<file path="src/rtl/ddr_phy_pkg.sv">
// Shared DDR PHY fabric definitions: request opcodes, sequencer states, delay direction.
package ddr_phy_pkg;

    localparam logic [1:0] OP_LOAD = 2'b00;
    localparam logic [1:0] OP_INC  = 2'b01;
    localparam logic [1:0] OP_DEC  = 2'b10;
    localparam logic [1:0] OP_NOP  = 2'b11;

    localparam logic DIR_INC = 1'b1;

    typedef enum logic [2:0] {
        ST_IDLE,
        ST_LOAD,
        ST_SETUP,
        ST_MOVE,
        ST_SETTLE,
        ST_FIN
    } ca_state_e;

endpackage

</file>
<file path="src/rtl/ca_tx_delay_ctrl.sv">
// TX delay-line sequencer for one DDR4 CA lane: paces LOAD/MOVE/DIRECTION, tracks tap, flags range errors.
// Optional CA_TX_DELAY_OOR_BACKOFF_EN: one automatic reverse step after an IOD out-of-range report.
module ca_tx_delay_ctrl
    import ddr_phy_pkg::*;
#(
    parameter int unsigned TAP_W         = 8,
    parameter int unsigned TAP_INIT      = 1,
    parameter int unsigned TAP_MAX       = 255,
    parameter int unsigned SETTLE_CYCLES = 4
) (
    input  logic             FAB_CLK,
    input  logic             ARST_N,
    input  logic             REQ_VALID,
    output logic             REQ_READY,
    input  logic [1:0]       REQ_OP,
    input  logic [TAP_W-1:0] REQ_COUNT,
    output logic             DONE,
    output logic             ERR,
    input  logic             ERR_CLR,
    output logic             BUSY,
    output logic [TAP_W-1:0] TAP_POS,
    output logic             DELAY_LINE_LOAD,
    output logic             DELAY_LINE_MOVE,
    output logic             DELAY_LINE_DIRECTION,
    input  logic             DELAY_LINE_OUT_OF_RANGE
);

    localparam int unsigned SETTLE_W = 4;

    ca_state_e            state_q, state_d;
    logic [TAP_W-1:0]     tap_q, tap_d;
    logic [TAP_W-1:0]     cnt_q, cnt_d;
    logic [SETTLE_W-1:0]  settle_q, settle_d;
    logic                 dir_q, dir_d;
    logic                 err_q, err_d;
    logic                 backoff_q, backoff_d;
    logic                 oor_q;
    logic                 ready_q, busy_q, done_q, load_q, move_q;

    logic [TAP_W-1:0]     tap_step;
    logic                 at_limit, step_at_limit;

    // Position after one step in the current direction, and limit tests before/after that step
    always_comb begin
        tap_step      = (dir_q == DIR_INC) ? tap_q + TAP_W'(1) : tap_q - TAP_W'(1);
        at_limit      = (dir_q == DIR_INC) ? (tap_q == TAP_W'(TAP_MAX)) : (tap_q == '0);
        step_at_limit = (dir_q == DIR_INC) ? (tap_step == TAP_W'(TAP_MAX)) : (tap_step == '0);
    end

    always_comb begin
        state_d   = state_q;
        tap_d     = tap_q;
        cnt_d     = cnt_q;
        settle_d  = settle_q;
        dir_d     = dir_q;
        backoff_d = backoff_q;
        err_d     = err_q & ~ERR_CLR;

        unique case (state_q)
            ST_IDLE: begin
                if (REQ_VALID && ready_q) begin
                    cnt_d     = REQ_COUNT;
                    backoff_d = 1'b0;
                    if (REQ_OP == OP_LOAD) begin
                        state_d = ST_LOAD;
                    end else if ((REQ_OP == OP_INC || REQ_OP == OP_DEC) && REQ_COUNT != '0) begin
                        state_d = ST_SETUP;
                        dir_d   = (REQ_OP == OP_INC) ? DIR_INC : ~DIR_INC;
                    end else begin
                        state_d = ST_FIN;
                    end
                end
            end
            ST_LOAD: begin
                tap_d   = TAP_W'(TAP_INIT);
                state_d = ST_FIN;
            end
            ST_SETUP: begin
                if (!backoff_q && at_limit) begin
                    err_d   = 1'b1;
                    state_d = ST_FIN;
                end else begin
                    state_d = ST_MOVE;
                end
            end
            ST_MOVE: begin
                settle_d = '0;
                state_d  = ST_SETTLE;
            end
            ST_SETTLE: begin
                if (settle_q != SETTLE_W'(SETTLE_CYCLES - 1)) begin
                    settle_d = settle_q + SETTLE_W'(1);
                end else if (backoff_q) begin
                    state_d = ST_FIN;
                end else if (oor_q) begin
                    err_d = 1'b1;
`ifdef CA_TX_DELAY_OOR_BACKOFF_EN
                    backoff_d = 1'b1;
                    dir_d     = ~dir_q;
                    state_d   = ST_SETUP;
`else
                    state_d   = ST_FIN;
`endif
                end else begin
                    tap_d = tap_step;
                    cnt_d = cnt_q - TAP_W'(1);
                    if (cnt_q == TAP_W'(1)) begin
                        state_d = ST_FIN;
                    end else if (step_at_limit) begin
                        err_d   = 1'b1;
                        state_d = ST_FIN;
                    end else begin
                        state_d = ST_MOVE;
                    end
                end
            end
            ST_FIN: begin
                state_d = ST_IDLE;
            end
            default: begin
                state_d = ST_IDLE;
            end
        endcase
    end

    // Strobes are registered from the next state so each pulse lines up with its state
    always_ff @(posedge FAB_CLK or negedge ARST_N) begin
        if (!ARST_N) begin
            state_q   <= ST_IDLE;
            tap_q     <= TAP_W'(TAP_INIT);
            cnt_q     <= '0;
            settle_q  <= '0;
            dir_q     <= 1'b0;
            err_q     <= 1'b0;
            backoff_q <= 1'b0;
            oor_q     <= 1'b0;
            ready_q   <= 1'b0;
            busy_q    <= 1'b0;
            done_q    <= 1'b0;
            load_q    <= 1'b0;
            move_q    <= 1'b0;
        end else begin
            state_q   <= state_d;
            tap_q     <= tap_d;
            cnt_q     <= cnt_d;
            settle_q  <= settle_d;
            dir_q     <= dir_d;
            err_q     <= err_d;
            backoff_q <= backoff_d;
            oor_q     <= DELAY_LINE_OUT_OF_RANGE;
            ready_q   <= (state_d == ST_IDLE);
            busy_q    <= (state_d != ST_IDLE);
            done_q    <= (state_d == ST_FIN);
            load_q    <= (state_d == ST_LOAD);
            move_q    <= (state_d == ST_MOVE);
        end
    end

    assign REQ_READY            = ready_q;
    assign BUSY                 = busy_q;
    assign DONE                 = done_q;
    assign ERR                  = err_q;
    assign TAP_POS              = tap_q;
    assign DELAY_LINE_LOAD      = load_q;
    assign DELAY_LINE_MOVE      = move_q;
    assign DELAY_LINE_DIRECTION = dir_q;

endmodule

</file>
<file path="config.mk">
export PLATFORM = asap7
export DESIGN_NAME = ca_tx_delay_ctrl
export DESIGN_NICKNAME = d
export VERILOG_FILES = /design/src/rtl/ddr_phy_pkg.sv /design/src/rtl/ca_tx_delay_ctrl.sv
export SDC_FILE = /design/constraint.sdc
export NUM_CORES = 1
export LEC_CHECK = 0
export BUFFER_PORTS_ARGS = -buffer_cell BUFx2_ASAP7_75t_R
export CORE_UTILIZATION = 60
export CORNER = BC
export DETAILED_ROUTE_END_ITERATION = 8
export HOLD_SLACK_MARGIN = 10.0
export PLACE_DENSITY = 0.94
export SYNTH_ARGS = -nofsm -noshare
export SYNTH_HDL_FRONTEND = slang
export SYNTH_SLANG_ARGS = --single-unit
</file>
<file path="constraint.sdc">
# times in ps, capacitances in fF
create_clock -name FAB_CLK -period 837 [get_ports FAB_CLK]
set_input_delay 125.55 -clock FAB_CLK [delete_from_list [all_inputs] [get_ports FAB_CLK]]
set_output_delay 125.55 -clock FAB_CLK [all_outputs]
set_load 2 [all_outputs]
</file>
==> results.yml, run 1 <==
logic_synthesis:
  yosys-top-cells-count: "INVx1, DFFASRHQNx1, AO21x1"
  synth_top_area_share_pct: 38.3
  synthFlopType: "DFFASRHQNx1"
  synthArstFlopShare_pct: 100
  syn_area_um2: 30.7
  synth_cell_types: 35
  postSynthCellCount: 229
  synth_warnings: 1
  synthTopCellsByArea: "DFFASRHQNx1, AO21x1, INVx1"
  ys_seq_elements: 31
  synth_top_area_cell: "DFFASRHQNx1"
  synth_area_per_cell_um2: 0.134
  ys_seq_area_share_pct: 38.3
  yosysMostFrequentCell: "INVx1"
global_route:
  grt_pass1_wl_um: 976
  grt_usage_pct: 8.93
  grt_max_degree: 32
  grt.overflow.total: 0
  grt_pass1_vias: 2109
layout:
  num-nets-final: 297
  drive_gt1_share_pct: 26.2
  antennaDiodeCount: 0
  multi_input_area_um2: 16.0
  area_growth_pct: 14.0
  fillers: 258
  post-route-util_pct: 70.0
  regArea_um2: 11.8
  final_cells: 334
hold_path:
  holdPathStages: 1
  min_path_type: "flop to flop"
  hp-start: "TAP_POS[6]"
  whs_endpoint: "TAP_POS[6]"
floorplanning:
  rows: 26
  dieArea_um2: 83.8
  die_y_um: 9.16
  dieWidth_um: 9.16
  start_util_pct: 61.4
  core-area_um2: 50.0
  io_pins: 30
routing:
  ant_nets: 0
  drc: 0
  drt_iter0_drc: 41
  routed_via_density: 7.04
  via_count: 2350
  dr.pass1.iters: 3
  finalWirelength_um: 594
  wire_per_inst_um: 1.78
clock_network:
  cts_buffers: 5
  clk_pin_slew_worst_paths_ps: 25
  postCtsHoldBufs: 0
  cts_root_buf: "BUFx2"
  cts_buffer_depth: 2
  cts_setup_buffers: 0
  worstSkewPairLatency_ps: 39
  ctsResizeCount: 0
  h-tree-depth: 2
  cts_tree: "built"
  clkSinkCount: 31
timing:
  drv_slew: 0
  finalHoldViolations: 0
  setup_viol: 0
  fmaxAchievable_ghz: 3.00
  tns_ps: 0
  final.period_utilization_pct: 39.8
  worst_pin_slew_ps: 110
  period_minus_slack_ps: 333
  setup_ws_ps: 504
  fin_worst_skew_ps: 4.41
  rsz0062_at_grt: "no"
  slew_headroom_pct: 65.5
worst_setup_path:
  r2r-start: "DELAY_LINE_DIRECTION"
  start_kind: "flop"
  reg2regPathDepth: 10
  r2r_end: "DELAY_LINE_LOAD"
  crit_chain: "INVx1 -> FAx1 -> INVx1 -> AND5x1 -> AO21x1 -> XNOR2x2 -> OR5x1 -> OA21x2 -> AOI221x1 -> AND4x1"
  slowest_delay_ps: 69
  slowest_stage: "DFFASRHQNx1"
  rrSetupSlack_ps: 504
  cp_data_required_time_ps: 862
  path_class: "flop to flop"
  crit_path_frequent_cell: "INVx1"
  end_kind: "flop"
  crit_fanout: 11
  worstPathArrival_ps: 358
outcome:
  status: "complete, no violations"
power:
  total_leakage_power_nw: 17.5
  power.density_mw_per_mm2: 11500
  peakVddDrop_v: 0.00269
job:
  drv_cap: 0
placement:
  placed_cells: 326
  numPortBuffers: 29
  place_hpwl_um: 438
  dpl_worst_slack_ps: 517
  gp_congestion: 0.537
-- critical path: cells and delay by family (launching register included) --
kind	cells	cell delay, ps
simple gates	3	88
flops	1	69
compound gates	3	51
buf+inv	2	48
fa+ha+maj	1	32
xor+xnor	1	29
-- cell families (layout without fill, tap and decap cells) --
family                     after synthesis  count (layout)  synth area share (%)
AOI/OAI and AO/OA                       57              57                  20.5
and+or+nand+nor                         84              84                  26.7
buffers and inverters                   47              70                  9.59
DFF                                     31              31                  38.3
other                                    1              31                 0.142
adders and majority gates                1               1                 0.664
xor gates and xnor gates                 8               8                  4.22
-- report_power, final --
group	switching [W]	internal (W)	total [W]	leakage, nW
Clock	0.0000206	0.0000220	0.0000426	0.647
Sequential	0.0000427	0.0000876	0.000130	3.45
Combinational	0.000118	0.000112	0.000229	13.4
-- placed cells by master, fill, tap and decap left out, drive strengths merged, types with 2 or more instances in the layout --
master,Yosys,final
AOI21,4,4
AND3,13,13
NAND2,9,9
OR4,6,6
TIEHI,1,31
OAI21,7,7
NOR2,11,11
OR5,4,4
AND2,9,9
XOR2,4,4
NAND3,2,2
OA21,12,12
AND4,13,13
AO21,20,20
AOI22,2,2
INV,33,34
BUF,14,36
DFFASRHQN,31,31
OR2,3,3
OAI22,7,7
AND5,6,6
OA211,2,2
OR3,7,7
XNOR2,4,4
-- flip-flops by register name, indices dropped and copies added, names as in the netlist --
name                  flops
TAP_POS                   8
cnt_q                     8
settle_q                  4
state_q                   3
BUSY                      1
DELAY_LINE_DIRECTION      1
DELAY_LINE_LOAD           1
DELAY_LINE_MOVE           1
DONE                      1
ERR                       1
REQ_READY                 1
oor_q                     1
-- worst max-delay path by stage --
stage | start | cells past startpoint | end
after floorplan | DELAY_LINE_DIRECTION | 11 | DELAY_LINE_LOAD
after CTS | DELAY_LINE_DIRECTION | 10 | DELAY_LINE_LOAD
after global routing | DELAY_LINE_DIRECTION | 10 | DELAY_LINE_LOAD
after global placement | DELAY_LINE_DIRECTION | 10 | DELAY_LINE_LOAD
after detailed placement | DELAY_LINE_DIRECTION | 10 | DELAY_LINE_LOAD
final | DELAY_LINE_DIRECTION | 10 | DELAY_LINE_LOAD
-- final cells by class --
cell class | count | share of cell area [%]
Multi-Input combinational cell | 150 | 45.6
Sequential cell | 31 | 33.6
Timing Repair Buffer | 29 | 6.04
Tap cell | 52 | 4.33
Inverter | 33 | 4.12
Tie cell | 31 | 3.87
Clock buffer | 7 | 2.21
Clock inverter | 1 | 0.208
-- per-layer routing --
| metal | GRT usage [%] | vias to the layer above | wire length [um] |
|---|---|---|---|
| M1 | - | 871 | - |
| M2 | 19.4 | 1262 | 196 |
| M3 | 17.8 | 197 | 303 |
| M4 | 3.16 | 20 | 72 |
| M5 | 3.15 | 0 | 21 |
| M6 | 0 | 0 | 0 |
| M7 | 0 | - | 0 |
-- stage by stage --
stage                     hold WS (ps)  total power, W  cell area (um^2)
after floorplan                   44.2        0.000341              32.0
after global placement            46.9        0.000354              34.2
after detailed placement          47.5        0.000358              34.2
after CTS                         47.7        0.000400              35.0
after global routing              50.4        0.000414              35.0
final                             48.0        0.000402              35.0
Power figures use the tool's default switching activity.
==> run 2, diff against run 1 <==
- ABC_AREA: default -> 1
- CORE_UTILIZATION: 60 -> 54
- PLACE_DENSITY: 0.94 -> 0.89
- clock period: 837 -> 270 ps (I/O delays scaled with it)
==> results.yml, run 2 <==
outcome:
  status: "complete, no violations"
routing:
  wl_m3_um: 372
  route.m4.wl_um: 71
  drt_iter0_drc: 45
  finalWirelength_um: 708
  dr.pass1.iters: 3
  routed_via_density: 6.31
  wire_per_inst_um: 1.64
  via_count: 2726
  wl_m2_um: 245
  drc: 0
  ant_nets: 0
timing:
  fin_worst_skew_ps: 2.97
  slew_headroom_pct: 69.2
  drv_slew: 0
  hold_ws_ps: 16.7
  period_minus_slack_ps: 267
  worst_pin_slew_ps: 98.6
  rsz0062_at_grt: "yes"
  final.period_utilization_pct: 98.7
  fmaxAchievable_ghz: 3.75
  setup_viol: 0
  tns_ps: 0
  finalHoldViolations: 0
floorplanning:
  dieWidth_um: 10.3
  die_y_um: 10.3
  core-area_um2: 66.9
  rows: 30
  start_util_pct: 55.4
  dieArea_um2: 106
  io_pins: 30
logic_synthesis:
  synth_compound_area_share_pct: 20.6
  yosysMostFrequentCell: "INVx1"
  synth-adder-area-share_pct: 0.550
  ys_seq_area_share_pct: 31.7
  yosys-top-cells-count: "INVx1, NOR2x1, DFFASRHQNx1"
  synthTopCellsByArea: "DFFASRHQNx1, NOR2x1, INVx1"
  synth_cell_types: 36
  yosys.area_share.simple_pct: 29.7
  syn_area_um2: 37.1
  synth_xor_area_share_pct: 7.98
  synth_comb_area_leader: "simple AND/OR/NAND/NOR gates"
  synth_area_per_cell_um2: 0.128
  synth_top_area_share_pct: 31.7
  postSynthCellCount: 291
  synth_top_area_cell: "DFFASRHQNx1"
  synthArstFlopShare_pct: 100
  ys_seq_elements: 31
  synth_warnings: 1
  synthFlopType: "DFFASRHQNx1"
worst_setup_path:
  setup.worst_path.end: "DONE"
  rrSetupSlack_ps: 3
  r2r_end: "DONE"
  worstPathArrival_ps: 290
  crit_fanout: 5
  path_class: "flop to flop"
  end_kind: "flop"
  crit_path_start: "DELAY_LINE_DIRECTION"
  start_kind: "flop"
  r2r-start: "DELAY_LINE_DIRECTION"
  cp_data_required_time_ps: 293
  reg2regPathDepth: 13
power:
  total_leakage_power_nw: 24.3
  clkPwrFrac_pct: 6.4
  peakVddDrop_v: 0.00999
  swShare_pct: 50.1
  pwr-share-comb_pct: 75.7
  p_sw_w: 0.000910
  power.density_mw_per_mm2: 41100
  intPower_w: 0.000907
  power_frac_seq_pct: 17.9
layout:
  fillers: 342
  post-route-util_pct: 66.0
  drive_gt1_share_pct: 29.8
  num-nets-final: 387
  antennaDiodeCount: 0
  final_cells: 432
  fin_area_um2: 44.2
  final_cell_mix: "INVx1, BUFx2, DFFASRHQNx1, TIEHIx1, NOR2x1"
  area_growth_pct: 19.1
  final_common_cell: "INVx1"
clock_network:
  cts_tree: "built"
  clk_pin_slew_worst_paths_ps: 21
  h-tree-depth: 2
  cts_buffer_depth: 2
  clkSinkCount: 31
  cts_buffers: 5
  worstSkewPairLatency_ps: 37
  cts_root_buf: "BUFx2"
placement:
  place_hpwl_um: 572
  gp_congestion: 0.595
  placed_cells: 413
  numPortBuffers: 29
  placed_area_um2: 42.3
global_route:
  grt_pass1_wl_mm: 1.15
  grt_max_degree: 32
  grt.overflow.total: 0
  grt_pass1_vias: 2555
  grt_usage_pct: 8.25
hold_path:
  min_path_type: "input pin to async pin"
job:
  drv_cap: 0
[run 2: changes by cell type after synthesis, sizes merged, moves of 7 or more]
cell   before  now
AND4       13    2
AOI21       4   14
BUF        14    6
INV        33   57
NAND2       9   30
NOR2       11   37
OAI21       7   14
OAI22       7    0
OR3         7    0
XOR2        4   12
[run 2: repair_timing]
action                                 4_1_cts  5_1_grt
setup buffers                                2        7
resized for setup                            0        4
setup endpoints to repair                    2        5
pin swaps                                    2        9
hold buffers                                 1        1
endpoints found under the hold margin        1        1
[run 2: worst max-delay path: stages, from the launching register on]
cell	delay (ps)
DFFASRHQNx1	44
BUFx6f	19
BUFx6f	16
XNOR2x1	21
NAND2x1	14
NOR2x1	12
AOI21x1	19
XOR2x2	29
NAND2x1	7
NOR2x1	10
NOR3x1	14
AOI21x1	20
NAND3x1	13
NOR2x1	10
[run 2: layer usage]
layer  track usage (%)  part of all wire, %
M2                18.1                   35
M3                17.4                   53
M6                   0                    0
M5                2.38                  2.7
M7                   0                    0
M4                2.17                   10
[run 2: how the worst min path moves through the flow]
stage / endpoint / slack [ps] / startpoint / cells after the start
floorplan: TAP_POS[0] / 15 / ARST_N / 0
global placement: cnt_q[2] / 41 / cnt_q[2] / 1
detailed placement: oor_q / 42 / DELAY_LINE_OUT_OF_RANGE / 1
CTS: oor_q / 12 / DELAY_LINE_OUT_OF_RANGE / 2
global route: state_q[0] / 16 / ARST_N / 1
finish: state_q[0] / 17 / ARST_N / 1
[run 2: layout make-up]
| cell class | count | area (um^2) | area share (%) |
|---|---|---|---|
| Clock buffer | 8 | 0.744 | 1.68 |
| Inverter | 57 | 2.64 | 5.97 |
| Multi-Input combinational cell | 196 | 21.9 | 49.7 |
| Sequential cell | 31 | 11.8 | 26.6 |
| Tap cell | 60 | 1.75 | 3.96 |
| Tie cell | 31 | 1.36 | 3.07 |
| Timing Repair Buffer | 49 | 4.01 | 9.07 |
[run 2: kinds of logic (layout without fill, tap and decap cells)]
group                    count (synthesis)  after routing
AO/OA/AOI/OAI                           70             70
adder cells (fa/ha/maj)                  1              1
AND/OR/NAND/NOR                        107            107
XOR/XNOR                                18             18
flip-flops                              31             31
buffers and inverters                   63            114
other                                    1             31
[run 2: through the flow]
step | power (W) | worst slack [ps]
after floorplan | 0.00150 | 8.37
after global placement | 0.00161 | 7.14
after detailed placement | 0.00163 | 0.565
after CTS | 0.00176 | 2.88
after global routing | 0.00188 | -1.98
final | 0.00182 | 3.47
[run 2: power by group through the flow]
stage / Combinational (W) / Clock (W) / Sequential [W]
floorplan: 0.00118 / 0 / 0.000321
global placement: 0.00129 / 0 / 0.000328
detailed placement: 0.00130 / 0 / 0.000330
CTS: 0.00132 / 0.000118 / 0.000326
global route: 0.00143 / 0.000122 / 0.000330
finish: 0.00138 / 0.000116 / 0.000326
==> run 3, diff against run 2 <==
- SETUP_SLACK_MARGIN: default -> 5.0
==> results.yml, run 3 (same netlist as run 2, synthesis figures left out) <==
power:
  intPower_w: 0.000913
  swShare_pct: 50.0
  p_sw_w: 0.000913
  peakVddDrop_v: 0.0101
  power_frac_seq_pct: 17.8
  power.density_mw_per_mm2: 41300
  clkPwrFrac_pct: 6.4
  pwr-share-comb_pct: 75.8
  total_leakage_power_nw: 24.4
global_route:
  grt.overflow.total: 0
  grt_usage_pct: 8.26
  grt_pass1_vias: 2552
  grt_pass1_wl_mm: 1.15
  grt_max_degree: 32
clock_network:
  clk_pin_slew_worst_paths_ps: 21
  cts_tree: "built"
  cts_buffer_depth: 2
  cts_root_buf: "BUFx2"
  h-tree-depth: 2
  clkSinkCount: 31
  cts_buffers: 5
  worstSkewPairLatency_ps: 37
hold_path:
  min_path_type: "input pin to async pin"
floorplanning:
  core-area_um2: 66.9
  io_pins: 30
  die_y_um: 10.3
  dieArea_um2: 106
  rows: 30
  dieWidth_um: 10.3
  start_util_pct: 55.4
routing:
  wl_m2_um: 242
  dr.max_layer_used: "M5"
  finalWirelength_um: 720
  wl_m3_um: 378
  route.m4.wl_um: 80
  drc: 0
  ant_nets: 0
  drt_iter0_drc: 37
  wire_per_inst_um: 1.66
  via_count: 2785
  routed_via_density: 6.43
  dr.pass1.iters: 3
worst_setup_path:
  crit_buf_inv: 2
  slowest_stage: "DFFASRHQNx1"
  cp_data_required_time_ps: 293
  start_kind: "flop"
  crit_chain: "BUFx6f -> BUFx6f -> XNOR2x2 -> NAND2x1 -> NOR2x1 -> AOI21x1 -> XOR2x2 -> NAND2x1 -> NOR2x1 -> NOR3x1 -> AOI21x1 -> NAND3x1 -> NOR2x1"
  slowest_delay_ps: 44
  rrSetupSlack_ps: 2
  path_class: "flop to flop"
  crit_path_frequent_cell: "NOR2x1"
  end_kind: "flop"
  crit_fanout: 5
  worstPathArrival_ps: 292
  cp_top_family: "simple AND/OR/NAND/NOR gates"
timing:
  fin_worst_skew_ps: 3.06
  final.period_utilization_pct: 99.4
  drv_slew: 0
  worst_pin_slew_ps: 99.4
  setup_ws_ps: 1.75
  slew_headroom_pct: 69.0
  fmaxAchievable_ghz: 3.73
  rsz0062_at_grt: "yes"
  finalHoldViolations: 0
  setup_viol: 0
  period_minus_slack_ps: 268
placement:
  gp_congestion: 0.595
  numPortBuffers: 29
  place_hpwl_um: 572
  dpl_worst_slack_ps: 0.565
layout:
  area_growth_pct: 19.3
  num-nets-final: 388
  final_cell_mix: "INVx1, BUFx2, DFFASRHQNx1, TIEHIx1, NOR2x1"
  post-route-util_pct: 66.1
  final_common_cell: "INVx1"
  drive_gt1_share_pct: 30.0
  antennaDiodeCount: 0
job:
  drv_cap: 0
outcome:
  status: "complete, no violations"
run 3: final timing paths:
path | from | to | depth (start not counted)
max | DELAY_LINE_DIRECTION | DONE | 13
min | ARST_N | state_q[0] | 1
max in group asynchronous | ARST_N | TAP_POS[0] | 1
min reg2reg | cnt_q[2] | cnt_q[2] | 1
min in group FAB_CLK | REQ_COUNT[2] | cnt_q[2] | 3
max reg2reg | DELAY_LINE_DIRECTION | DONE | 13
run 3: area by class of cell:
| cell class | count | area (um^2) |
|---|---|---|
| repair buffers | 50 | 4.13 |
| well taps | 60 | 1.75 |
| multi-input cells | 196 | 21.9 |
| flip-flops and latches | 31 | 11.8 |
| clock buffers | 8 | 0.744 |
| inverters | 57 | 2.65 |
| tie cells | 31 | 1.36 |
| fillers | 345 | 22.7 |
run 3: layer usage:
| layer | track usage [%] | vias up |
|---|---|---|
| M5 | 2.38 | 0 |
| M2 | 18.1 | 1523 |
| M4 | 2.17 | 21 |
| M1 | - | 1067 |
| M7 | 0 | - |
| M3 | 17.4 | 174 |
| M6 | 0 | 0 |
run 3: power groups by stage:
stage / clock network [W] / registers, W / logic, W
after floorplan: 0 / 0.000321 / 0.00118
after global placement: 0 / 0.000328 / 0.00129
after detailed placement: 0 / 0.000330 / 0.00130
after CTS: 0.000118 / 0.000326 / 0.00132
after global routing: 0.000122 / 0.000330 / 0.00143
final: 0.000116 / 0.000326 / 0.00138
run 3: what timing repair did:
action,4_1_cts,5_1_grt
gates resized for setup,2,3
setup endpoints to repair,4,7
hold buffers,1,1
setup buffers,2,8
pin swaps,6,15
hold endpoints to repair,1,1
run 3: per-stage QoR:
step                TNS, ps  cell area [um^2]  instances  hold WS (ps)  total power (W)
finish                    0              44.3        433          16.6          0.00183
global route          -7.13              44.3        433          16.4          0.00189
CTS                       0              43.4        424          11.7          0.00176
detailed placement        0              42.3        413          41.7          0.00163
global placement          0              42.3        413          40.8          0.00161
floorplan                 0              38.4        321          14.7          0.00150
run 3: worst reg2reg max path, delay by kind of cell (launching register included):
kind	cells	stage delay, ps
AOI/OAI and AO/OA	2	40
xor gates and xnor gates	2	59
buffers and inverters	2	35
DFF	1	44
and+or+nand+nor	7	77
